Note: the PDK is modified. The flow below ran on ASAP7 with modified .lib files, in which the cells' delays, pin capacitances and power were randomly rescaled. The results are therefore not those of the original ASAP7. The other PDK files (.lef, .gds, wire RC) are unchanged.

## src/rtl/uart_rx_os_if.sv

```systemverilog
// Consumer-side bundle of the oversampling UART receiver: head-of-FIFO word,
// its error flags and the valid/ready handshake.
interface uart_rx_os_if #(
    parameter int DATA_BITS = 8
);
    logic [DATA_BITS-1:0] data_out;
    logic                 parity_err;
    logic                 frame_err;
    logic                 valid;
    logic                 ready;

    modport master (output data_out, parity_err, frame_err, valid, input ready);
    modport slave  (input data_out, parity_err, frame_err, valid, output ready);
endinterface

```

## src/rtl/uart_rx_os.sv

```systemverilog
// Oversampling UART receiver: majority-voted bit recovery, parity/framing/overrun
// detection and a small output FIFO towards a valid/ready consumer.
module uart_rx_os #(
    parameter int DATA_BITS   = 8,
    parameter int STOP_BITS   = 1,
    parameter int PARITY_MODE = 0,
    parameter int BAUD_RATE   = 9600,
    parameter int CLK_FREQ    = 50000000,
    parameter int OVERSAMPLE  = 16,
    parameter int FIFO_DEPTH  = 4
) (
    input  logic         clk,
    input  logic         reset,
    input  logic         rx,
    uart_rx_os_if.master out_if,
    output logic         overrun,
    output logic         busy
);
    localparam int DIV_RAW = CLK_FREQ / (BAUD_RATE * OVERSAMPLE);
    localparam int DIV     = (DIV_RAW < 1) ? 1 : DIV_RAW;
    localparam int DIV_W   = (DIV > 1) ? $clog2(DIV) : 1;
    localparam int OS_W    = $clog2(OVERSAMPLE);
    localparam int BIT_W   = $clog2(DATA_BITS + 1);
    localparam int PTR_W   = $clog2(FIFO_DEPTH);
    localparam int WORD_W  = DATA_BITS + 2;
    localparam logic [OS_W-1:0] S0      = OS_W'(OVERSAMPLE / 2 - 1);
    localparam logic [OS_W-1:0] S1      = OS_W'(OVERSAMPLE / 2);
    localparam logic [OS_W-1:0] S2      = OS_W'(OVERSAMPLE / 2 + 1);
    localparam logic [OS_W-1:0] OS_LAST = OS_W'(OVERSAMPLE - 1);
    localparam logic            ODD     = (PARITY_MODE == 2);

    typedef enum logic [2:0] {IDLE, START, DATA, PARITY, STOP} state_t;

    logic [1:0] rst_sync;
    logic       rst_n;

    always_ff @(posedge clk or negedge reset) begin
        if (!reset) rst_sync <= 2'b00;
        else        rst_sync <= {rst_sync[0], 1'b1};
    end
    assign rst_n = rst_sync[1];

    logic [DIV_W-1:0] div_cnt;
    logic             tick;
    logic             rx_meta, rx_s;

    assign tick = (div_cnt == DIV_W'(DIV - 1));

    always_ff @(posedge clk or negedge rst_n) begin
        if (!rst_n) begin
            div_cnt <= '0;
            rx_meta <= 1'b1;
            rx_s    <= 1'b1;
        end else begin
            div_cnt <= tick ? '0 : div_cnt + DIV_W'(1);
            rx_meta <= rx;
            rx_s    <= rx_meta;
        end
    end

    state_t               state, state_n;
    logic [OS_W-1:0]      os_cnt, os_n;
    logic [BIT_W-1:0]     bit_cnt, bit_n;
    logic [DATA_BITS-1:0] shift, shift_n;
    logic                 par_acc, par_n;
    logic [1:0]           samp, samp_n;
    logic                 perr, perr_n, ferr, ferr_n;
    logic                 maj, push;
    logic [WORD_W-1:0]    push_word;

    // The third vote is the live synchronised sample taken on the decision tick.
    assign maj = (samp[0] & samp[1]) | (samp[0] & rx_s) | (samp[1] & rx_s);

    always_ff @(posedge clk or negedge rst_n) begin
        if (!rst_n) begin
            state   <= IDLE;
            os_cnt  <= '0;
            bit_cnt <= '0;
            shift   <= '0;
            par_acc <= 1'b0;
            samp    <= 2'b11;
            perr    <= 1'b0;
            ferr    <= 1'b0;
        end else begin
            state   <= state_n;
            os_cnt  <= os_n;
            bit_cnt <= bit_n;
            shift   <= shift_n;
            par_acc <= par_n;
            samp    <= samp_n;
            perr    <= perr_n;
            ferr    <= ferr_n;
        end
    end

    always_comb begin
        state_n = state;
        os_n    = os_cnt;
        bit_n   = bit_cnt;
        shift_n = shift;
        par_n   = par_acc;
        samp_n  = samp;
        perr_n  = perr;
        ferr_n  = ferr;
        push    = 1'b0;
        if (tick) begin
            if (state == IDLE) begin
                if (!rx_s) begin
                    state_n = START;
                    os_n    = '0;
                    bit_n   = '0;
                    par_n   = 1'b0;
                    perr_n  = 1'b0;
                    ferr_n  = 1'b0;
                end
            end else begin
                os_n = (os_cnt == OS_LAST) ? '0 : os_cnt + OS_W'(1);
                if (os_cnt == S0) samp_n[0] = rx_s;
                if (os_cnt == S1) samp_n[1] = rx_s;
                case (state)
                    START: begin
                        if (os_cnt == S2 && maj) begin
                            state_n = IDLE;
                        end else if (os_cnt == OS_LAST) begin
                            state_n = DATA;
                            bit_n   = '0;
                        end
                    end
                    DATA: begin
                        if (os_cnt == S2) begin
                            shift_n = {maj, shift[DATA_BITS-1:1]};
                            par_n   = par_acc ^ maj;
                        end
                        if (os_cnt == OS_LAST) begin
                            if (bit_cnt == BIT_W'(DATA_BITS - 1)) begin
                                state_n = (PARITY_MODE != 0) ? PARITY : STOP;
                                bit_n   = '0;
                            end else begin
                                bit_n = bit_cnt + BIT_W'(1);
                            end
                        end
                    end
                    PARITY: begin
                        if (os_cnt == S2)      perr_n = par_acc ^ maj ^ ODD;
                        if (os_cnt == OS_LAST) begin
                            state_n = STOP;
                            bit_n   = '0;
                        end
                    end
                    STOP: begin
                        // Last stop bit completes at its centre so a new start edge can follow at once.
                        if (os_cnt == S2) begin
                            if (!maj) ferr_n = 1'b1;
                            if (bit_cnt == BIT_W'(STOP_BITS - 1)) begin
                                push    = 1'b1;
                                state_n = IDLE;
                            end
                        end
                        if (os_cnt == OS_LAST) bit_n = bit_cnt + BIT_W'(1);
                    end
                    default: state_n = IDLE;
                endcase
            end
        end
        push_word = {ferr_n, perr_n, shift_n};
    end

    logic [WORD_W-1:0] mem [FIFO_DEPTH];
    logic [PTR_W:0]    wr_ptr, rd_ptr;
    logic              empty, full, pop, do_push;
    logic [WORD_W-1:0] head;

    assign empty   = (wr_ptr == rd_ptr);
    assign full    = (wr_ptr[PTR_W] != rd_ptr[PTR_W]) && (wr_ptr[PTR_W-1:0] == rd_ptr[PTR_W-1:0]);
    assign pop     = !empty && out_if.ready;
    assign do_push = push && (!full || pop);
    assign head    = mem[rd_ptr[PTR_W-1:0]];

    always_ff @(posedge clk) begin
        if (do_push) mem[wr_ptr[PTR_W-1:0]] <= push_word;
    end

    always_ff @(posedge clk or negedge rst_n) begin
        if (!rst_n) begin
            wr_ptr  <= '0;
            rd_ptr  <= '0;
            overrun <= 1'b0;
        end else begin
            if (do_push) wr_ptr <= wr_ptr + (PTR_W+1)'(1);
            if (pop)     rd_ptr <= rd_ptr + (PTR_W+1)'(1);
            overrun <= push && full && !pop;
        end
    end

    // Outputs are forced to zero while empty so reset and idle both read as 0.
    assign out_if.valid      = !empty;
    assign out_if.data_out   = empty ? '0   : head[DATA_BITS-1:0];
    assign out_if.parity_err = empty ? 1'b0 : head[DATA_BITS];
    assign out_if.frame_err  = empty ? 1'b0 : head[DATA_BITS+1];
    assign busy              = (state != IDLE);
endmodule

```

## src/flat_wrapper.sv

```systemverilog
// flat-port wrapper written by rule: the top's interface ports become plain ports
module uart_rx_os_flat 
#(
    parameter int DATA_BITS   = 8,
    parameter int STOP_BITS   = 1,
    parameter int PARITY_MODE = 0,
    parameter int BAUD_RATE   = 9600,
    parameter int CLK_FREQ    = 50000000,
    parameter int OVERSAMPLE  = 16,
    parameter int FIFO_DEPTH  = 4
)
  (clk, reset, rx, overrun, busy, out_if_data_out, out_if_parity_err, out_if_frame_err, out_if_valid, out_if_ready);
  uart_rx_os_if #(.DATA_BITS(DATA_BITS)) out_if_i ();
  input  logic clk;
  input  logic reset;
  input  logic rx;
  output logic overrun;
  output logic busy;
  output wire logic [$bits(out_if_i.data_out)-1:0] out_if_data_out;
  output wire logic [$bits(out_if_i.parity_err)-1:0] out_if_parity_err;
  output wire logic [$bits(out_if_i.frame_err)-1:0] out_if_frame_err;
  output wire logic [$bits(out_if_i.valid)-1:0] out_if_valid;
  input wire logic [$bits(out_if_i.ready)-1:0] out_if_ready;
  assign out_if_data_out = out_if_i.data_out;
  assign out_if_parity_err = out_if_i.parity_err;
  assign out_if_frame_err = out_if_i.frame_err;
  assign out_if_valid = out_if_i.valid;
  assign out_if_i.ready = out_if_ready;
  uart_rx_os #(.DATA_BITS(DATA_BITS), .STOP_BITS(STOP_BITS), .PARITY_MODE(PARITY_MODE), .BAUD_RATE(BAUD_RATE), .CLK_FREQ(CLK_FREQ), .OVERSAMPLE(OVERSAMPLE), .FIFO_DEPTH(FIFO_DEPTH)) u_core (.clk(clk), .reset(reset), .rx(rx), .out_if(out_if_i), .overrun(overrun), .busy(busy));
endmodule
```

## config.mk

```make
export PLATFORM = asap7
export DESIGN_NAME = uart_rx_os_flat
export DESIGN_NICKNAME = d
export VERILOG_FILES = /design/src/rtl/uart_rx_os_if.sv /design/src/rtl/uart_rx_os.sv /design/src/flat_wrapper.sv
export SDC_FILE = /design/constraint.sdc
export NUM_CORES = 1
export LEC_CHECK = 0
export ABC_AREA = 1
export BC_NLDM_LIB_FILES = /design/modified/asap7sc7p5t_AO_RVT_FF_nldm_211120.lib /design/modified/asap7sc7p5t_INVBUF_RVT_FF_nldm_220122.lib /design/modified/asap7sc7p5t_OA_RVT_FF_nldm_211120.lib /design/modified/asap7sc7p5t_SIMPLE_RVT_FF_nldm_211120.lib /design/modified/asap7sc7p5t_SEQ_RVT_FF_nldm_220123.lib
export BUFFER_PORTS_ARGS = -buffer_cell BUFx2_ASAP7_75t_R
export CORE_MARGIN = 1.5
export CORE_UTILIZATION = 50
export CORNER = BC
export CTS_CLUSTER_DIAMETER = 50
export CTS_CLUSTER_SIZE = 40
export DETAILED_ROUTE_END_ITERATION = 10
export GPL_TIMING_DRIVEN = 0
export HOLD_SLACK_MARGIN = 6.0
export PLACE_DENSITY = 0.68
export SYNTH_ARGS = -nofsm -noshare
export SYNTH_HDL_FRONTEND = slang
export SYNTH_SLANG_ARGS = --single-unit
export TNS_END_PERCENT = 50
```

## constraint.sdc

```tcl
# times in ps, capacitances in fF
create_clock -name clk -period 340 [get_ports clk]
set_clock_uncertainty 15 [all_clocks]
set_input_delay 17 -clock clk [delete_from_list [all_inputs] [get_ports clk]]
set_output_delay 17 -clock clk [all_outputs]
set_load 2 [all_outputs]
```

## asap7_excerpts/config.mk

```make
# From asap7/config.mk (excerpt)
# A value set with ?= is a default, which the design's own settings replace.
export DONT_USE_CELLS          = *x1p*_ASAP7* *xp*_ASAP7*
export DONT_USE_CELLS          += SDF* ICG*
export PLACE_DENSITY ?= 0.60
export MIN_ROUTING_LAYER       ?= M2
export MIN_CLK_ROUTING_LAYER   ?= M4
export MAX_ROUTING_LAYER       ?= M7
```

## asap7_excerpts/tech.lef

```lef
# From asap7/lef/asap7_tech_1x_201209.lef (excerpt)
LAYER M2
  TYPE ROUTING ;
  DIRECTION HORIZONTAL ;
  WIDTH 0.018 ;
  PITCH 0.045 0.036 ;
END M2
LAYER M3
  TYPE ROUTING ;
  DIRECTION VERTICAL ;
  PITCH 0.036 ;
  WIDTH 0.018 ;
END M3
LAYER M4
  TYPE ROUTING ;
  DIRECTION HORIZONTAL ;
  PITCH 0.048 ;
  WIDTH 0.024 ;
END M4
LAYER M5
  TYPE ROUTING ;
  DIRECTION VERTICAL ;
  PITCH 0.048 ;
  WIDTH 0.024 ;
END M5
LAYER M6
  TYPE ROUTING ;
  DIRECTION HORIZONTAL ;
  PITCH 0.064 ;
  WIDTH 0.032 ;
END M6
LAYER M7
  TYPE ROUTING ;
  DIRECTION VERTICAL ;
  PITCH 0.064 ;
  WIDTH 0.032 ;
  TYPE ROUTING ;
  DIRECTION VERTICAL ;
END M7
# From asap7/lef/asap7sc7p5t_28_R_1x_220121a.lef (excerpt)
SITE asap7sc7p5t
  CLASS CORE ;
  SIZE 0.054 BY 0.270 ;
END asap7sc7p5t
```

## asap7_excerpts/setRC.tcl

```tcl
# From asap7/setRC.tcl (excerpt)
# Resistance in kohm and capacitance in fF, per um of wire. Final timing uses extracted values instead.
set_layer_rc -layer M2 -resistance 4.62311E-02 -capacitance 1.84542E-01
set_layer_rc -layer M3 -resistance 3.63251E-02 -capacitance 1.53955E-01
set_layer_rc -layer M4 -resistance 2.03083E-02 -capacitance 1.89434E-01
set_layer_rc -layer M5 -resistance 1.93005E-02 -capacitance 1.71593E-01
set_layer_rc -layer M6 -resistance 1.18619E-02 -capacitance 1.76146E-01
set_layer_rc -layer M7 -resistance 1.25311E-02 -capacitance 1.47030E-01
set_wire_rc -signal -resistance 3.23151E-02 -capacitance 1.73323E-01
set_wire_rc -clock -resistance 5.13971E-02 -capacitance 1.44549E-01
```

## asap7_excerpts/modified/cells.lib

```liberty
/* modified .lib: these are not the original PDK's values */
/* Excerpt of the modified library that the flow read. Cells: for some kinds of gate, the type with
   the most total area after synthesis of run 1. Some cells of the worst setup path after synthesis
   of run 1 are included. Delay tables are given for some arcs of that path, cut to the rows and
   columns near its slews and loads. The other tables are samples, cut to their first index points.
   Units and nominal conditions, the same in each file, are given once. Other cells, attributes and
   tables are omitted. */
/* /design/modified/asap7sc7p5t_AO_RVT_FF_nldm_211120.lib (modified) */
library (asap7sc7p5t_AO_RVT_FF_nldm_211120) {
  delay_model : table_lookup;
  capacitive_load_unit (1,ff);
  leakage_power_unit : "1pW";
  time_unit : "1ps";
  voltage_unit : "1V";
  nom_voltage : 0.77;
  lu_table_template (delay_template_7x7_x1) {
    variable_1 : input_net_transition;
    variable_2 : total_output_net_capacitance;
  }
  cell (AOI21x1_ASAP7_75t_R) {
    area : 0.11664;
    leakage_power () {
      value : 182.591;
    }
    pin (Y) {
      direction : output;
      function : "(!A1 * !B) + (!A2 * !B)";
      max_capacitance : 23.04;
      timing () {
        related_pin : "A1";
        timing_sense : negative_unate;
        timing_type : combinational;
        cell_rise (delay_template_7x7_x1) {
          index_1 ("5, 10");
          index_2 ("0.36, 0.72, 1.44");
          values ( \
            "5.49069, 6.44402, 8.26045", \
            "6.35568, 7.41549, 9.26339" \
          );
        }
      }
    }
    pin (A1) {
      direction : input;
      capacitance : 0.929842;
    }
    pin (A2) {
      direction : input;
      capacitance : 0.817327;
    }
    pin (B) {
      direction : input;
      capacitance : 0.931215;
    }
  }
}
/* /design/modified/asap7sc7p5t_INVBUF_RVT_FF_nldm_220122.lib (modified) */
library (asap7sc7p5t_INVBUF_RVT_FF_nldm_211120) {
  lu_table_template (delay_template_7x7_x1) {
    variable_1 : input_net_transition;
    variable_2 : total_output_net_capacitance;
  }
  power_lut_template (power_template_7x7_x1) {
    variable_1 : input_transition_time;
    variable_2 : total_output_net_capacitance;
  }
  cell (BUFx2_ASAP7_75t_R) {
    area : 0.0729;
    leakage_power () {
      value : 104.374;
    }
    pin (Y) {
      direction : output;
      function : "A";
      max_capacitance : 92.16;
      timing () {
        related_pin : "A";
        timing_sense : positive_unate;
        timing_type : combinational;
        cell_rise (delay_template_7x7_x1) {
          index_1 ("5, 10");
          index_2 ("1.44, 2.88");
          values ( \
            "7.6998, 9.08748", \
            "8.625, 10.0091" \
          );
        }
      }
    }
    pin (A) {
      direction : input;
      capacitance : 0.484715;
    }
  }
  cell (INVx1_ASAP7_75t_R) {
    area : 0.04374;
    leakage_power () {
      value : 47.9458;
    }
    pin (Y) {
      direction : output;
      function : "!A";
      max_capacitance : 46.08;
      internal_power () {
        related_pin : "A";
        rise_power (power_template_7x7_x1) {
          index_1 ("5, 10");
          index_2 ("0.72, 1.44, 2.88");
          values ( \
            "0.179531, 0.1849, 0.189306", \
            "0.172858, 0.176089, 0.17936" \
          );
        }
      }
    }
    pin (A) {
      direction : input;
      capacitance : 0.587996;
    }
  }
  cell (INVx5_ASAP7_75t_R) {
    area : 0.10206;
    pin (Y) {
      direction : output;
      function : "!A";
      max_capacitance : 184.32;
      timing () {
        related_pin : "A";
        timing_sense : negative_unate;
        timing_type : combinational;
        cell_fall (delay_template_7x7_x1) {
          index_1 ("20, 40");
          index_2 ("5.76, 11.52");
          values ( \
            "8.29807, 11.7246", \
            "10.5306, 15.1026" \
          );
        }
      }
    }
    pin (A) {
      direction : input;
      capacitance : 2.77644;
    }
  }
}
/* /design/modified/asap7sc7p5t_OA_RVT_FF_nldm_211120.lib (modified) */
library (asap7sc7p5t_OA_RVT_FF_nldm_211120) {
  lu_table_template (delay_template_7x7_x1) {
    variable_1 : input_net_transition;
    variable_2 : total_output_net_capacitance;
  }
  cell (OAI21x1_ASAP7_75t_R) {
    area : 0.11664;
    leakage_power () {
      value : 150.182;
    }
    pin (Y) {
      direction : output;
      function : "(!A1 * !A2) + (!B)";
      max_capacitance : 46.08;
      timing () {
        related_pin : "A1";
        timing_sense : negative_unate;
        timing_type : combinational;
        cell_rise (delay_template_7x7_x1) {
          index_1 ("5, 10, 20");
          index_2 ("0.72, 1.44");
          values ( \
            "8.46275, 10.5894", \
            "10.1338, 12.2271", \
            "12.9225, 15.5117" \
          );
        }
      }
    }
    pin (A1) {
      direction : input;
      capacitance : 1.15247;
    }
    pin (A2) {
      direction : input;
      capacitance : 1.0034;
    }
    pin (B) {
      direction : input;
      capacitance : 1.28237;
    }
  }
}
/* /design/modified/asap7sc7p5t_SIMPLE_RVT_FF_nldm_211120.lib (modified) */
library (asap7sc7p5t_SIMPLE_RVT_FF_nldm_250407) {
  lu_table_template (delay_template_7x7) {
    variable_1 : input_net_transition;
    variable_2 : total_output_net_capacitance;
  }
  power_lut_template (power_template_7x7) {
    variable_1 : input_transition_time;
    variable_2 : total_output_net_capacitance;
  }
  cell (AND2x2_ASAP7_75t_R) {
    area : 0.08748;
    cell_leakage_power : 145.309;
    leakage_power () {
      value : 145.309;
    }
    pin (Y) {
      direction : output;
      function : "(A * B)";
      max_capacitance : 92.16;
      timing () {
        related_pin : "A";
        timing_sense : positive_unate;
        timing_type : combinational;
        cell_rise (delay_template_7x7) {
          index_1 ("5, 10, 20");
          index_2 ("1.44, 2.88");
          values ( \
            "10.8483, 12.7058", \
            "11.5723, 13.4281", \
            "12.8646, 14.7302" \
          );
        }
      }
    }
    pin (A) {
      direction : input;
      capacitance : 0.452422;
    }
    pin (B) {
      direction : input;
      capacitance : 0.461609;
    }
  }
  cell (MAJx2_ASAP7_75t_R) {
    area : 0.13122;
    cell_leakage_power : 281.976;
    leakage_power () {
      value : 281.976;
    }
    pin (Y) {
      direction : output;
      function : "(A * B) + (A * C) + (B * C)";
      max_capacitance : 92.16;
      timing () {
        related_pin : "A";
        timing_sense : positive_unate;
        timing_type : combinational;
        cell_rise (delay_template_7x7) {
          index_1 ("5, 10");
          index_2 ("1.44, 2.88, 5.76");
          values ( \
            "10.5499, 12.1821, 14.9743", \
            "11.4668, 13.0964, 15.8819" \
          );
        }
      }
    }
    pin (A) {
      direction : input;
      capacitance : 0.633685;
    }
    pin (B) {
      direction : input;
      capacitance : 1.20067;
    }
    pin (C) {
      direction : input;
      capacitance : 1.03398;
    }
  }
  cell (NAND2x1_ASAP7_75t_R) {
    area : 0.08748;
    cell_leakage_power : 154.078;
    leakage_power () {
      value : 154.078;
    }
    pin (Y) {
      direction : output;
      function : "(!A) + (!B)";
      max_capacitance : 46.08;
      timing () {
        related_pin : "B";
        timing_sense : negative_unate;
        timing_type : combinational;
        cell_fall (delay_template_7x7) {
          index_1 ("10, 20");
          index_2 ("0.72, 1.44");
          values ( \
            "4.22593, 5.47186", \
            "5.118, 6.7719" \
          );
        }
      }
      internal_power () {
        related_pin : "B";
        rise_power (power_template_7x7) {
          index_1 ("5, 10");
          index_2 ("0.72, 1.44, 2.88");
          values ( \
            "0.32892, 0.359616, 0.387702", \
            "0.299994, 0.326626, 0.357603" \
          );
        }
      }
    }
    pin (A) {
      direction : input;
      capacitance : 1.08977;
    }
    pin (B) {
      direction : input;
      capacitance : 1.09136;
    }
  }
  cell (NAND2x2_ASAP7_75t_R) {
    area : 0.1458;
    pin (Y) {
      direction : output;
      function : "(!A) + (!B)";
      max_capacitance : 92.16;
      timing () {
        related_pin : "B";
        timing_sense : negative_unate;
        timing_type : combinational;
        cell_rise (delay_template_7x7) {
          index_1 ("10, 20, 40");
          index_2 ("1.44, 2.88, 5.76, 11.52, 23.04");
          values ( \
            "5.38762, 6.82849, 9.55502, 14.8497, 25.2838", \
            "6.9158, 8.81606, 11.8442, 17.1564, 27.618", \
            "9.16008, 11.63, 15.6048, 21.8311, 32.3434" \
          );
        }
      }
    }
    pin (A) {
      direction : input;
      capacitance : 2.12008;
    }
    pin (B) {
      direction : input;
      capacitance : 2.24398;
    }
  }
  cell (NAND3x2_ASAP7_75t_R) {
    area : 0.2916;
    pin (Y) {
      direction : output;
      function : "(!A) + (!B) + (!C)";
      max_capacitance : 92.16;
      timing () {
        related_pin : "A";
        timing_sense : negative_unate;
        timing_type : combinational;
        cell_rise (delay_template_7x7) {
          index_1 ("10, 20, 40");
          index_2 ("1.44, 2.88, 5.76");
          values ( \
            "6.1097, 7.56928, 10.3796", \
            "7.81422, 9.6475, 12.6214", \
            "10.2814, 12.6413, 16.515" \
          );
        }
      }
    }
    pin (A) {
      direction : input;
      capacitance : 2.92001;
    }
    pin (B) {
      direction : input;
      capacitance : 2.84915;
    }
    pin (C) {
      direction : input;
      capacitance : 2.64347;
    }
  }
  cell (NOR2x2_ASAP7_75t_R) {
    area : 0.1458;
    cell_leakage_power : 190.836;
    leakage_power () {
      value : 190.836;
    }
    pin (Y) {
      direction : output;
      function : "(!A * !B)";
      max_capacitance : 92.16;
      timing () {
        related_pin : "A";
        timing_sense : negative_unate;
        timing_type : combinational;
        cell_fall (delay_template_7x7) {
          index_1 ("10, 20");
          index_2 ("5.76, 11.52");
          values ( \
            "11.96, 17.8821", \
            "14.6925, 20.6586" \
          );
        }
      }
    }
    pin (A) {
      direction : input;
      capacitance : 1.64448;
    }
    pin (B) {
      direction : input;
      capacitance : 1.73673;
    }
  }
  cell (OR3x1_ASAP7_75t_R) {
    area : 0.08748;
    cell_leakage_power : 145.613;
    leakage_power () {
      value : 145.613;
    }
    pin (Y) {
      direction : output;
      function : "(A) + (B) + (C)";
      max_capacitance : 46.08;
      timing () {
        related_pin : "A";
        timing_sense : positive_unate;
        timing_type : combinational;
        cell_rise (delay_template_7x7) {
          index_1 ("5, 10");
          index_2 ("0.72, 1.44, 2.88");
          values ( \
            "8.08828, 9.77354, 12.9323", \
            "9.22768, 10.9151, 14.0799" \
          );
        }
      }
    }
    pin (A) {
      direction : input;
      capacitance : 0.542567;
    }
    pin (B) {
      direction : input;
      capacitance : 0.508945;
    }
    pin (C) {
      direction : input;
      capacitance : 0.536402;
    }
  }
  cell (TIEHIx1_ASAP7_75t_R) {
    area : 0.04374;
    cell_leakage_power : 1.20214;
    leakage_power () {
      value : 1.20214;
    }
    pin (H) {
      direction : output;
      function : "1";
    }
  }
  cell (XOR2x2_ASAP7_75t_R) {
    area : 0.16038;
    cell_leakage_power : 326.48;
    leakage_power () {
      value : 326.48;
    }
    pin (Y) {
      direction : output;
      function : "(A * !B) + (!A * B)";
      max_capacitance : 92.16;
      timing () {
        related_pin : "A";
        timing_sense : non_unate;
        timing_type : combinational;
        cell_rise (delay_template_7x7) {
          index_1 ("5, 10, 20");
          index_2 ("1.44, 2.88, 5.76");
          values ( \
            "20.6544, 22.966, 26.901", \
            "21.9664, 24.2817, 28.2159", \
            "24.2481, 26.5654, 30.502" \
          );
        }
      }
    }
    pin (A) {
      direction : input;
      capacitance : 0.816577;
    }
    pin (B) {
      direction : input;
      capacitance : 0.887027;
    }
  }
}
/* /design/modified/asap7sc7p5t_SEQ_RVT_FF_nldm_220123.lib (modified) */
library (asap7sc7p5t_SEQ_RVT_FF_nldm_220123) {
  lu_table_template (delay_template_7x7) {
    variable_1 : input_net_transition;
    variable_2 : total_output_net_capacitance;
  }
  power_lut_template (passive_power_template_7x1) {
    variable_1 : input_transition_time;
  }
  cell (DFFASRHQNx1_ASAP7_75t_R) {
    area : 0.37908;
    leakage_power () {
      value : 396.596;
    }
    pin (QN) {
      direction : output;
      function : "IQN";
      max_capacitance : 46.08;
      timing () {
        related_pin : "CLK";
        timing_sense : non_unate;
        timing_type : rising_edge;
        cell_rise (delay_template_7x7) {
          index_1 ("5, 10");
          index_2 ("1.44, 2.88, 5.76");
          values ( \
            "31.1664, 35.6552, 43.1072", \
            "32.3408, 36.8317, 44.2822" \
          );
        }
      }
    }
    pin (CLK) {
      direction : input;
      capacitance : 0.49812;
      internal_power () {
        when : "(!D * !RESETN * !SETN * !QN)";
        rise_power (passive_power_template_7x1) {
          index_1 ("5, 10");
          values ( \
            "0.311085, 0.306584" \
          );
        }
      }
    }
    pin (D) {
      direction : input;
      capacitance : 0.617195;
    }
    pin (RESETN) {
      direction : input;
      capacitance : 0.79488;
    }
    pin (SETN) {
      direction : input;
      capacitance : 1.15282;
    }
    ff (IQN,IQNN) {
      clear : "!SETN";
      clocked_on : "CLK";
      next_state : "!D";
      preset : "!RESETN";
    }
  }
}
```

(results with the modified .lib)
# Word-level counts from Yosys, hierarchy flattened
# Memory sizes are Yosys's and may differ from the RTL's.
# Index checks and enable logic that the tools add are counted.
dict set report totals {
  regBits 44
  ram_bits 40
  in_bits 4
  out_inout_bits 13
  wordCells 123
  n_memories 1
}
# memory depth width rd rd_clocked_by_memory_dff wr line
set mem_list {}
lappend mem_list {u_core.mem 4 10 1 0 1 uart_rx_os.sv:168} ;# logic [WORD_W-1:0] mem [FIFO_DEPTH];
dict set report classes {
  add_sub_neg 5
  n_eq_ne 22
  muxes 50
  bitwise 7
  reduce_logical 22
}
# operator n
set op_table {}
lappend op_table {{$mux 8} 5}
lappend op_table {{$mux 4} 9}
lappend op_table {{$mux 3} 9}
lappend op_table {{$mux 1} 24}
lappend op_table {{$ne 3x1->1 const B} 6}
lappend op_table {{$pmux 4 s4} 1}
lappend op_table {{$eq 4x4->1 const B} 3}
lappend op_table {{$pmux 3 s4} 1}
lappend op_table {{$add 9x1->9 const B} 1}
lappend op_table {{$eq 9x9->1 const B} 1}
lappend op_table {{$mux 9} 1}
lappend op_table {{$add 4x1->4 const B} 2}
lappend op_table {{$eq 4x3->1 const B} 2}
lappend op_table {{$reduce_and 8->1} 1}
lappend op_table {{$add 3x1->3 const B} 2}
lappend op_table {{$eq 3x2->1 const B} 2}
lappend op_table {{$logic_and 1x1->1} 6}
lappend op_table {{$reduce_and 3->1} 2}
lappend op_table {{$reduce_and 6->1} 1}
lappend op_table {{$reduce_bool 5->1} 1}
lappend op_table {{$logic_not 4->1} 1}
lappend op_table {{$ne 4x1->1 const B} 1}
lappend op_table {{$reduce_and 4->1} 1}
lappend op_table {{$reduce_bool 2->1} 2}
lappend op_table {{other kinds (16)} 21}

# Depth between registers and ports, before layout
# Gate-level depths: netlist of run 1.
dict set report depth {
  depth_word 9
  mapped_depth 10
  ltp_nobuf 10
}

# Worst setup path after synthesis of run 1
# OpenSTA, ideal clock, no wires.
dict set report synth_path {
  path_kind {register to register}
  start {register u_core.os_cnt[3]}
  end {memory u_core.mem[0][0] (netlist bit)}
  setup_time_ps 4.4
  t_arrival_ps 145.0
  t_required_ps 320.6
  slack_ps 175.5
  stages_incl_launch_ff 10
  n_path_buf 0
  synth_period_minus_slack_ps 164.5
  cell_sequence {DFFASRHQNx1 INVx5 NAND2x2 NOR2x2 NAND3x2 NOR2x2 NAND2x2 NOR2x2 NAND2x1 NAND2x1}
}
dict set report synth_between {
  elab_chain_len 8
  elab_cells_between_ends 12
  classes_between {eq/ne: 1; mux: 10; reduce/logical: 1}
}
# element line
set synth_lines {}
lappend synth_lines {{start: declaration} uart_rx_os.sv:62} ;# logic [OS_W-1:0] os_cnt, os_n;
lappend synth_lines {{start signal: assignment} uart_rx_os.sv:86} ;# os_cnt <= os_n;
lappend synth_lines {{$eq 4x4->1 *} {uart_rx_os.sv:130, uart_rx_os.sv:152}}
lappend synth_lines {{$mux 1} uart_rx_os.sv:152} ;# if (os_cnt == S2) begin
lappend synth_lines {{$mux 1} uart_rx_os.sv:120} ;# case (state)
lappend synth_lines {{$mux 1} uart_rx_os.sv:107} ;# if (state == IDLE) begin
lappend synth_lines {{$mux 1} uart_rx_os.sv:106} ;# if (tick) begin
lappend synth_lines {{$logic_and 1x1->1} uart_rx_os.sv:176} ;# assign do_push = push && (!full || pop);
lappend synth_lines {{$mux 1} uart_rx_os.sv:180} ;# if (do_push) mem[wr_ptr[PTR_W-1:0]] <= push_word;
lappend synth_lines {{$mux 1 (not written as such)} uart_rx_os.sv:180}
lappend synth_lines {{end: declaration} uart_rx_os.sv:168}
# Every way passes the cells marked *; elsewhere a longest branch is shown, timed or not.

# Worst setup path after layout of run 1
dict set report layout_path {
  start {register u_core.rd_ptr[1]}
  end {output out_if_data_out[4]}
}
dict set report layout_between {
  elab_chain_len 2
  elab_cells_between_ends 3
  classes_between {eq/ne: 1; mux: 1; memory: 1}
}
# element line
set layout_lines {}
lappend layout_lines {{start: declaration} uart_rx_os.sv:169} ;# logic [PTR_W:0] wr_ptr, rd_ptr;
lappend layout_lines {{start signal: assignment} uart_rx_os.sv:190} ;# if (pop) rd_ptr <= rd_ptr + (PTR_W+1)'(1);
lappend layout_lines {{$mem_v2 4x10 / $eq 3x3->1 (equally long branches)} --}
lappend layout_lines {{$mux 8 *} uart_rx_os.sv:197} ;# assign out_if.data_out = empty ? '0 : head[DATA_BITS-1:0];
lappend layout_lines {{end: declaration} flat_wrapper.sv:19} ;# output wire logic [$bits(out_if_i.data_out)-1:0] out_if_data_out;
# Marked as above.

# Cells and area after synthesis of run 1, for the excerpt's cell types
# cell_type n area_um2
set synth_cell_usage {}
lappend synth_cell_usage {DFFASRHQNx1 44 16.680}
lappend synth_cell_usage {NAND2x1 170 14.872}
lappend synth_cell_usage {INVx1 89 3.893}
lappend synth_cell_usage {AOI21x1 26 3.033}
lappend synth_cell_usage {NOR2x2 18 2.624}
lappend synth_cell_usage {XOR2x2 12 1.925}
lappend synth_cell_usage {OAI21x1 9 1.050}
lappend synth_cell_usage {AND2x2 11 0.962}
lappend synth_cell_usage {NAND2x2 4 0.583}
lappend synth_cell_usage {BUFx2 7 0.510}
lappend synth_cell_usage {NAND3x2 1 0.292}
lappend synth_cell_usage {OR3x1 2 0.175}
lappend synth_cell_usage {MAJx2 1 0.131}
lappend synth_cell_usage {INVx5 1 0.102}
lappend synth_cell_usage {TIEHIx1 1 0.044}
lappend synth_cell_usage {{other types (18)} 158 25.019}
lappend synth_cell_usage {total 554 71.894}

# Worst setup path after synthesis of run 1, arc by arc
# OpenSTA, ideal clock, no wires.
dict set report synth_path_start {
  path_kind {register to register}
  launch_clock_arrival_ps 0.0
}
# cell_type pins edge_in_out input_slew_ps fanout load_fF cell_delay_ps
set synth_arcs {}
lappend synth_arcs {DFFASRHQNx1 CLK->QN rise->rise 0.0 2 3.87 37.0}
lappend synth_arcs {INVx5 A->Y rise->fall 25.4 5 6.42 9.3}
lappend synth_arcs {NAND2x2 B->Y fall->rise 11.4 2 2.64 6.9}
lappend synth_arcs {NOR2x2 A->Y rise->fall 12.1 7 7.72 14.5}
lappend synth_arcs {NAND3x2 A->Y fall->rise 20.9 2 2.18 8.9}
lappend synth_arcs {NOR2x2 A->Y rise->fall 12.2 5 7.98 14.9}
lappend synth_arcs {NAND2x2 B->Y fall->rise 21.5 9 12.18 18.1}
lappend synth_arcs {NOR2x2 B->Y rise->fall 28.6 10 10.56 20.9}
lappend synth_arcs {NAND2x1 A->Y fall->rise 27.7 1 1.09 10.4}
lappend synth_arcs {NAND2x1 B->Y rise->fall 11.2 1 0.61 4.1}
dict set report synth_path_end {
  t_arrival_ps 145.0
  t_required_ps 320.6
  slack_ps 175.5
}

(results with the modified .lib)
==> key figures, run 1 <==
Worst setup path
  – Worst Setup Start Kind: flip-flop
  – Req. time, crit path: roughly 310 ps
  – CP endpoint kind: output pin
  – Worst-path fanout max: 10
  – Worst path arrival time: roughly 170 ps
  – CP Class: flip-flop to output pin

Layout
  – Area Overhead vs Synth: 13.1%
  – Share of cells above drive strength 1: 0.201
  – Antenna cell count: 0
  – Most common cell after layout, fill and taps aside: NAND2x1
  – Fill cells: roughly 770
  – Final net count: 647
  – Fin area: around 81 µm²
  – Register area: 28.3 µm²
  – Most frequent cells in the layout: NAND2x1 (170), INVx1 (89), TIEHIx1 (45), DFFASRHQNx1 (44)
  – Multi-input combinational cell area: between 30 and 40 µm²

Synthesis
  – Syn Std Cell Area: 71.9 µm²
  – Ys async rst share: 0.524
  – Post-synth top area share: 0.232
  – Distinct cells, synth: 33
  – Top FF cell, synth: DFFASRHQNx1
  – Post-Syn Area per Cell: between 0.1 and 0.15 µm²
  – Yosys warning total: 1
  – Register area share after synthesis: 0.394
  – Cell count after synthesis: around 550
  – Area contributors post-synth: DFFASRHQNx1 (23%), NAND2x1 (21%), DFFHQNx1 (16%)
  – Flops & latches, synth: 84
  – Biggest area consumer among synthesized cells: DFFASRHQNx1

Pwr
  – Pleak: 87.4 nW
  – Pwr dens: approximately 10000 nW/µm²
  – VDD IR max: between 4 and 5 mV
  – Sw Share: 0.300
  – Sequential Power Share: 0.368
  – Clock share of power: 0.382
  – Gate power share: 0.250
  – Psw: ~0.24 mW
  – P_int: 0.569 mW

Timing
  – Fmax: between 5 and 6 GHz
  – Tightest Pin Transition: between 100 and 150 ps
  – Minimum clock period: 198 ps
  – Relative slew slack: 0.591
  – Final-report hold violation count: 0
  – Setup_tns: 0 ps
  – Slew Limit Fails: 0
  – Setup violations, final: 0
  – RSZ-0062 raised after global routing: no
  – Final cycle utilization of the critical path: 0.582

Run status
  – Outcome: completed

Route
  – # DRC: 0
  – M2 wire length: about 460 µm
  – M4 WL: 64 µm
  – Overall routed net length: about 1.2 mm
  – Via/cell ratio: 5.96
  – Antenna-violating nets left: 0
  – Avg WL per Cell: 1.57 µm
  – Number of DRC markers in iteration 0: 69
  – Wire length on M3: a little over 600 µm
  – Via count: 4,373
  – DRT Pass-1 Iters: 4

Clock tree
  – Worst-case clock buffer depth: 2
  – Root Buffer: BUFx4
  – Clock transition at the registers of the reported paths: around 13 ps
  – Clock sinks: 84
  – CTS tree: built
  – CTS resizes: 0
  – CTS buffer count: 9
  – Worst skew pair latency: between 20 and 30 ps
  – H-tree depth: 3

Global route
  – Vias in the first global route: 4,309
  – Global-route wire length before repair: approximately 2.0 mm
  – GRT Total Usage: 0.0670
  – Largest net degree at the start of global routing: 43
  – GRT overflow: 0

Min path
  – Worst min-delay path class: flip-flop to flip-flop

Placement
  – Routability cong.: slightly above 0.5
  – PortBufs: 16
  – Post-DP HPWL: 879 µm
  – Post-DP Area: just under 80 µm²

Floorplanning
  – Core box area: between 100 and 150 µm²
  – Starting density of the core: 0.519
  – Die width: roughly 15 µm
  – Total I/O pin count: 17
  – Die area: between 200 and 250 µm²
  – Site Rows: 43
  – Die Y: around 15 µm

Run
  – # Max-Cap Violations: 0
-- layer usage --
layer,track usage,share of wire
M7,0,0
M6,0,0
M2,0.141,0.39
M5,0.0195,0.021
M4,0.0207,0.055
M3,0.143,0.53
-- stage by stage --
| stage | instances | worst slack [ps] | hold WS, ps | utilization | total power, mW |
|---|---|---|---|---|---|
| floorplan | 598 | 176 | -11.0 | - | 0.461 |
| global placement | 700 | 158 | -4.69 | 0.559 | 0.505 |
| detailed placement | 700 | 157 | -4.58 | 0.559 | 0.504 |
| CTS | 733 | 140 | 8.79 | 0.585 | 0.816 |
| global route | 734 | 136 | 8.72 | 0.587 | 0.840 |
| finish | 734 | 142 | 9.09 | 0.587 | 0.813 |
-- power by group through the flow --
stage	sequential, mW	clock [mW]	combinational (mW)
2_1_floorplan	0.306	0	0.155
6_report	0.299	0.310	0.204
3_3_place_gp	0.308	0	0.197
5_1_grt	0.300	0.326	0.214
3_5_place_dp	0.307	0	0.197
4_1_cts	0.300	0.313	0.203
-- synth_stat cells, types with 2 or more instances --
master / count
AO21x1: 15
AND2x2: 11
AO22x1: 10
INVx4: 2
NOR2x1: 29
DFFASRHQNx1: 44
NOR3x1: 16
AND3x1: 6
BUFx3: 3
NAND2x2: 4
DFFHQNx1: 40
INVx1: 89
XNOR2x2: 3
NOR2x2: 18
NAND3x1: 14
OR3x1: 2
BUFx2: 7
NAND2x1: 170
INVx2: 4
AOI21x1: 26
XOR2x2: 12
OAI21x1: 9
OA21x2: 10
-- worst paths after layout --
kind                                     from            endpoint  slack, ps  cells after the start
max                          u_core.rd_ptr[1]  out_if_data_out[4]        142                      7
min                        u_core.rst_sync[0]  u_core.rst_sync[1]          9                      1
max reg2reg                  u_core.os_cnt[3]    u_core.mem[3][4]        152                      9
min reg2reg                u_core.rst_sync[0]  u_core.rst_sync[1]          9                      1
max in group asynchronous  u_core.rst_sync[1]    u_core.rd_ptr[0]        218                      2
min in group asynchronous               reset  u_core.rst_sync[1]          9                      8
-- area by class of cell --
type / count / area share
clock inverter: 4 / 0.00663
sequential: 84 / 0.349
inverter: 97 / 0.0550
buffer: 11 / 0.0109
clock buffer: 12 / 0.0213
multi-input combinational: 361 / 0.469
timing repair buffer: 34 / 0.0335
tie: 45 / 0.0242
tap: 86 / 0.0308
-- critical path, stage by stage (launching register included) --
cell and delay [ps]:
DFFASRHQNx1 42, XNOR2x2 25, NAND2x1 9, NOR2x1 9, INVx1 8, BUFx2 13, OA21x2 19, BUFx2 9
-- sequential cells by signal (all words and copies together) (netlist names) --
name / cells
u_core.mem: 40
u_core.div_cnt: 9
u_core.shift: 8
u_core.bit_cnt: 4
u_core.os_cnt: 4
u_core.rd_ptr: 3
u_core.state: 3
u_core.wr_ptr: 3
u_core.rst_sync: 2
u_core.samp: 2
u_core.ferr: 1
u_core.overrun: 1
u_core.par_acc: 1
u_core.perr: 1
u_core.rx_meta: 1
u_core.rx_s: 1
-- cells by family (layout without fill, tap and decap cells) --
| group | Yosys count | after routing | share of synthesized area |
|---|---|---|---|
| buffers and inverters | 108 | 158 | 0.0746 |
| and+or+nand+nor | 274 | 274 | 0.386 |
| other | 1 | 45 | 0.000608 |
| adders and majority gates | 1 | 1 | 0.00183 |
| xor gates and xnor gates | 15 | 15 | 0.0335 |
| DFF | 84 | 84 | 0.394 |
| AOI/OAI and AO/OA | 71 | 71 | 0.110 |
-- timing repair --
| action | in CTS | in global routing |
|---|---|---|
| endpoints found under the hold margin | 6 | 0 |
| setup buffers | 0 | 0 |
| hold buffers | 17 | 0 |
Note: power is estimated with default switching activity, not from simulation.
==> run 2, diff against run 1 <==
Settings changed: ABC_AREA 1 to 0.
Clock period 340 ps to 200 ps, I/O delays scaled along.
(results with the modified .lib)
==> key figures, run 2 <==
Run status
  – Outcome: completed

Global route
  – Vias in the first global route: 3,851 (-11%)
  – Largest net degree at the start of global routing: 43 (unchanged)
  – GRT Total Usage: 0.0717 (+0.00474)
  – GRT overflow: 0 (unchanged)
  – Global-route wire length before repair: 1.84 mm (-7.1%)

Min path
  – Worst min-delay path class: flip-flop to flip-flop

Pwr
  – Pwr dens: 21,500 nW/µm² (+120%)
  – Gate power share: 0.358 (+0.108)
  – VDD IR max: 12.6 mV (+170%)
  – P_int: 1.07 mW (+88%)
  – Psw: 0.463 mW (+90%)
  – Sequential Power Share: 0.327 (-0.041)
  – Sw Share: 0.302 (+0.00200)
  – Clock share of power: 0.314 (-0.068)
  – Pleak: 76.4 nW (-13%)

Worst setup path
  – Worst path arrival time: 194 ps (+28 ps)
  – Slowest-stage cell, CP: DFFASRHQNx1
  – Worst Setup Start Kind: flip-flop
  – Req. time, crit path: 201 ps (-107 ps)
  – Slowest cell delay on critical path: 42 ps (about the same)
  – Critical path's top delay family: simple AND/OR/NAND/NOR gates
  – CP Class: flip-flop to flip-flop
  – Buf/Inv on CP: 2 (-1)
  – Worst-path fanout max: 10 (unchanged)
  – CP endpoint kind: flip-flop
  – CP Cell Sequence: AND3x1 -> AND5x1 -> BUFx6f -> BUFx3 -> AND4x2 -> OA21x2 -> AO21x1

Placement
  – Post-DP HPWL: 791 µm (-10%)
  – Routability cong.: 0.523 (+2.1%)
  – Worst slack at placement: 10.4 ps (-147 ps)
  – Post-DP Area: 67.9 µm² (-12%)
  – PortBufs: 16 (unchanged)

Floorplanning
  – Die Y: 14.2 µm (-5.4%)
  – Die area: 201 µm² (-11%)
  – Starting density of the core: 0.520 (+0.00138)
  – Core box area: 120 µm² (-13%)
  – Die width: 14.2 µm (-5.4%)
  – Site Rows: 40 (-7.0%)
  – Total I/O pin count: 17 (unchanged)

Timing
  – Setup_tns: 0 ps (unchanged)
  – RSZ-0062 raised after global routing: no
  – Fmax: 5.20 GHz
  – Relative slew slack: 0.184 (-0.408)
  – Setup violations, final: 0 (unchanged)
  – Tightest Pin Transition: 261 ps (+130 ps)
  – Slew Limit Fails: 0 (unchanged)
  – Worst Slack Setup Final: 7.83 ps (-134 ps)
  – Minimum clock period: roughly 190 ps
  – Final-report hold violation count: 0 (unchanged)
  – Final cycle utilization of the critical path: 0.961

Layout
  – Final net count: 543 (-16%)
  – Antenna cell count: 0 (unchanged)
  – Max reg flops: 40 (unchanged)
  – Share of cells above drive strength 1: 0.360 (+0.160)
  – Fill cells: 636 (-17%)
  – Most common cell after layout, fill and taps aside: NAND2x1
  – Area Overhead vs Synth: 14.0%
  – Layout Utilization: 0.593 (+0.00623)
  – Most frequent cells in the layout: NAND2x1 (72), BUFx2 (64), OA21x2 (55), INVx1 (45), TIEHIx1 (45)
  – Fin area: 71.3 µm² (-12%)

Synthesis
  – Post-synth top area share: 0.267 (+0.0349)
  – Ys async rst share: 0.524 (unchanged)
  – Register area share after synthesis: 0.453 (+0.0592)
  – Biggest area consumer among synthesized cells: DFFASRHQNx1
  – Distinct cells, synth: 34 (+3.0%)
  – Area contributors post-synth: DFFASRHQNx1 (27%), DFFHQNx1 (19%), NAND2x1 (10%)
  – Syn Std Cell Area: 62.5 µm² (-13%)
  – Post-Syn Area per Cell: 0.140 µm² (+7.5%)
  – Top FF cell, synth: DFFASRHQNx1
  – Yosys warning total: 1 (unchanged)
  – Count leader, synth: NAND2x1
  – Cell count after synthesis: 448 (-19%)
  – Flops & latches, synth: 84 (unchanged)
  – Synth top cells by count: NAND2x1 (72), OA21x2 (55), INVx1 (45)

Route
  – Via count: 4,264 (-2.5%)
  – Antenna-violating nets left: 0 (unchanged)
  – Avg WL per Cell: 1.80 µm (+14%)
  – Overall routed net length: 1.12 mm (-2.9%)
  – M2 wire length: 482 µm (+5.9%)
  – Wire length on M3: 537 µm (-12%)
  – DRT Pass-1 Iters: 4 (unchanged)
  – M4 WL: 78 µm (+22%)
  – # DRC: 0 (unchanged)
  – Via/cell ratio: 6.83 (+15%)
  – Number of DRC markers in iteration 0: 97 (+41%)

Clock tree
  – CTS tree: built
  – CTS buffer count: 9 (unchanged)
  – CTS resizes: 0 (unchanged)
  – Root Buffer: BUFx4
  – H-tree depth: 3 (unchanged)
  – Clock sinks: 84 (unchanged)
  – Worst skew pair latency: 28 ps (about the same)
  – Worst-case clock buffer depth: 2 (unchanged)
  – Clock transition at the registers of the reported paths: 11 ps (-2 ps)

Run
  – # Max-Cap Violations: 0 (unchanged)
==> run 2: kinds of logic after synthesis <==
kind of cell | after synthesis | share of synthesized area
simple gates | 160 | 0.244
compound gates | 110 | 0.190
flops | 84 | 0.453
buf+inv | 78 | 0.0735
xor+xnor | 14 | 0.0359
fa+ha+maj | 1 | 0.00210
other cells | 1 | 0.000700
==> run 2: worst paths after layout <==
path / startpoint / end / slack (ps) / cells after the start
max: u_core.div_cnt[4] / u_core.bit_cnt[0] / 8 / 7
min: u_core.rx_meta / u_core.rx_s / 9 / 1
min reg2reg: u_core.rx_meta / u_core.rx_s / 9 / 1
min in group asynchronous: reset / u_core.rst_sync[0] / 10 / 9
max in group asynchronous: u_core.rst_sync[1] / u_core.samp[1] / 24 / 1
max reg2reg: u_core.div_cnt[4] / u_core.bit_cnt[0] / 8 / 7
==> run 2: per-stage QoR <==
step	cells	power, mW	hold slack (ps)
6_report	624	1.53	9.02
5_1_grt	624	1.58	9.19
4_1_cts	624	1.54	8.70
3_5_place_dp	588	1.05	-11.6
3_3_place_gp	588	1.04	-11.7
2_1_floorplan	492	0.927	-18.0
==> run 2: area by class of cell <==
| type | instances | area [µm²] | area share |
|---|---|---|---|
| Clock inverter | 3 | 0.277 | 0.00389 |
| Multi-Input combinational cell | 285 | 29.5 | 0.414 |
| Clock buffer | 13 | 1.60 | 0.0225 |
| Tap cell | 80 | 2.33 | 0.0327 |
| Inverter | 45 | 1.97 | 0.0276 |
| Timing Repair Buffer | 36 | 2.62 | 0.0368 |
| Tie cell | 45 | 1.97 | 0.0276 |
| Buffer | 33 | 2.62 | 0.0368 |
| Sequential cell | 84 | 28.3 | 0.398 |
==> run 2: power groups by stage <==
stage	Sequential, mW	Clock [mW]	Combinational [mW]
floorplan	0.513	0	0.414
finish	0.502	0.482	0.549
detailed placement	0.515	0	0.533
CTS	0.502	0.487	0.551
global placement	0.515	0	0.530
global route	0.502	0.507	0.574
==> run 2: layer usage <==
| layer | track usage | part of all wire |
|---|---|---|
| M7 | 0 | 0 |
| M6 | 0 | 0 |
| M5 | 0.0228 | 0.021 |
| M4 | 0.0154 | 0.070 |
| M3 | 0.139 | 0.48 |
| M2 | 0.174 | 0.43 |
==> run 2: worst reg2reg max path, stage by stage, from the launching register on <==
cell and delay (ps):
DFFASRHQNx1 42, AND3x1 18, AND5x1 25, BUFx6f 10
BUFx3 11, AND4x2 25, OA21x2 23, AO21x1 13
==> run 2: timing repair <==
item                                    4_1_cts  5_1_grt
endpoints found under the setup margin        0        0
setup buffers                                 0        0
endpoints found under the hold margin         7        0
hold buffers                                 20        0
==> run 3, diff against run 2 <==
Settings changed: RECOVER_POWER set to 100, SETUP_SLACK_MARGIN set to 50.0.
(results with the modified .lib)
==> key figures, run 3 (synthesis results as in run 2) <==
Timing
  – Minimum clock period: 180 ps (-12.6 ps)
  – RSZ-0062 raised after global routing: yes
  – Tightest Pin Transition: 251 ps (-9.99 ps)
  – Slew Limit Fails: 0 (unchanged)
  – Final-report hold violation count: 0 (unchanged)
  – Relative slew slack: 0.215 (+0.0312)
  – Fmax: 5.57 GHz (+7.0%)
  – Setup violations, final: 0 (unchanged)
  – Setup_tns: 0 ps (unchanged)
  – Final cycle utilization of the critical path: 0.898 (-0.0630)

Floorplanning
  – Total I/O pin count: 17 (unchanged)
  – Core box area: 120 µm² (unchanged)
  – Site Rows: 40 (unchanged)
  – Die width: 14.2 µm (unchanged)
  – Die Y: 14.2 µm (unchanged)
  – Die area: 201 µm² (unchanged)
  – Starting density of the core: 0.520 (unchanged)

Pwr
  – Gate power share: 0.411 (+0.053)
  – Pleak: 84.7 nW (+11%)
  – Pwr dens: 19,900 nW/µm² (-7.6%)
  – Clock share of power: 0.257 (-0.057)
  – Sw Share: 0.309 (+0.00652)
  – Psw: 0.466 mW (+0.56%)
  – Sequential Power Share: 0.332 (+0.005)
  – VDD IR max: 11.0 mV (-13%)
  – Tot Pwr: 1.51 mW (-1.6%)
  – P_int: 1.04 mW (-2.5%)

Layout
  – Most common cell after layout, fill and taps aside: BUFx2
  – Final net count: 595 (+9.6%)
  – Register area: 28.3 µm² (unchanged)
  – Most frequent cells in the layout: BUFx2 (77), NAND2x1 (67), OA21x2 (55), TIEHIx1 (45)
  – Antenna cell count: 0 (unchanged)
  – Multi-input combinational cell area: 29.8 µm² (+1.0%)
  – Fill cells: 685 (+7.7%)
  – Fin area: 75.9 µm² (+6.5%)
  – Share of cells above drive strength 1: 0.427 (+0.0666)
  – Area Overhead vs Synth: 21.4%
  – Max reg flops: 40 (unchanged)

Worst setup path
  – Most frequent CP cell: BUFx2
  – CP Cell Sequence: BUFx2 -> XNOR2x2 -> AND4x1 -> OR5x1 -> BUFx2 -> BUFx2 -> NAND2x1 -> OA21x2
  – Worst-path fanout max: 6 (-4)
  – Req. time, crit path: 207 ps (+5 ps)
  – Worst r2r src: u_core.rd_ptr[1]
  – Slowest cell delay on critical path: 29 ps (-13 ps)
  – Worst path arrival time: 186 ps (-7 ps)
  – Critical path's top delay family: simple AND/OR/NAND/NOR gates
  – CP endpoint kind: flip-flop
  – Worst Setup Start Kind: flip-flop
  – Buf/Inv on CP: 3 (+1)
  – CP Class: flip-flop to flip-flop
  – Slowest-stage cell, CP: DFFASRHQNx1
  – Worst setup startpoint: u_core.rd_ptr[1]

Route
  – Avg WL per Cell: 1.77 µm (-1.4%)
  – # DRC: 0 (unchanged)
  – Via/cell ratio: 6.73 (-1.5%)
  – DRT Pass-1 Iters: 3 (-1)
  – Antenna-violating nets left: 0 (unchanged)
  – Via count: 4,544 (+6.6%)
  – Number of DRC markers in iteration 0: 141 (+45%)
  – Overall routed net length: 1.20 mm (+6.7%)

Run
  – # Max-Cap Violations: 0 (unchanged)

Min path
  – Worst min-delay path class: flip-flop to flip-flop
  – Hold Crit Start: u_core.rx_meta

Clock tree
  – Clock transition at the registers of the reported paths: 11 ps (about the same)
  – Root Buffer: BUFx4
  – Worst-case clock buffer depth: 2 (unchanged)
  – CTS tree: built
  – Clock sinks: 84 (unchanged)
  – H-tree depth: 3 (unchanged)
  – Worst skew pair latency: 28 ps (about the same)
  – CTS buffer count: 9 (unchanged)

Global route
  – Vias in the first global route: 4,081 (+6.0%)
  – GRT Total Usage: 0.0746 (+0.00284)
  – Global-route wire length before repair: 1.92 mm (+4.2%)
  – Largest net degree at the start of global routing: 43 (unchanged)
  – GRT overflow: 0 (unchanged)

Placement
  – Post-DP Area: 68.5 µm² (+0.90%)
  – Routability cong.: 0.520 (-0.54%)
  – PortBufs: 16 (unchanged)
  – Post-DP HPWL: 787 µm (-0.57%)

Run status
  – Outcome: completed
[run 3: metrics by stage]
stage	utilization	instances	hold slack [ps]	worst slack [ps]
final	0.632	675	9.39	20.4
after global routing	0.632	675	9.98	13.3
after CTS	0.637	664	8.77	29.4
after detailed placement	0.571	588	-11.6	16.8
after global placement	0.571	588	-11.7	18.3
after floorplan	-	492	-18.0	26.8
[run 3: per-layer routing]
layer	routed length (µm)	global-route usage	share of wire	up-vias
M1	-	-	-	1750
M2	509	0.179	0.43	2578
M3	596	0.147	0.50	189
M4	63	0.0154	0.053	27
M5	26	0.0232	0.022	0
M6	0	0	0	0
M7	0	0	0	-
[run 3: layout make-up]
class | count | share of cell area
multi-input cells | 285 | 0.393
flip-flops and latches | 84 | 0.373
repair buffers | 88 | 0.0960
plain buffers | 33 | 0.0363
well taps | 80 | 0.0307
inverters | 45 | 0.0261
tie cells | 45 | 0.0259
clock buffers | 11 | 0.0150
clock inverters | 4 | 0.00346
[run 3: timing repair]
action,4_1_cts,5_1_grt
setup buffers,39,11
resized for setup,48,13
gates cloned,2,0
pin swaps,21,15
hold buffers,20,0
endpoints found under the hold margin,7,0
endpoints found under the setup margin,74,73
[run 3: path summary, 6_finish.rpt]
check	end	slack [ps]	cells past startpoint
setup / recovery	u_core.mem[3][6]	20	8
hold / removal	u_core.rx_s	9	1
setup reg to reg	u_core.mem[3][6]	20	8
hold reg to reg	u_core.rx_s	9	1
max in group asynchronous	u_core.samp[0]	26	1
min in group asynchronous	u_core.rst_sync[0]	11	9
[run 3: worst register-to-register path: stages, from the launching register on]
cell	delay (ps)
DFFASRHQNx1	29
BUFx2	12
XNOR2x2	25
AND4x1	15
OR5x1	27
BUFx2	10
BUFx2	15
NAND2x1	10
OA21x2	17
[run 3: power groups by stage]
stage	sequential (mW)	clock, mW	combinational, mW
after floorplan	0.513	0	0.414
after global placement	0.515	0	0.529
after detailed placement	0.515	0	0.533
after CTS	0.501	0.390	0.659
after global routing	0.501	0.412	0.645
final	0.500	0.388	0.621
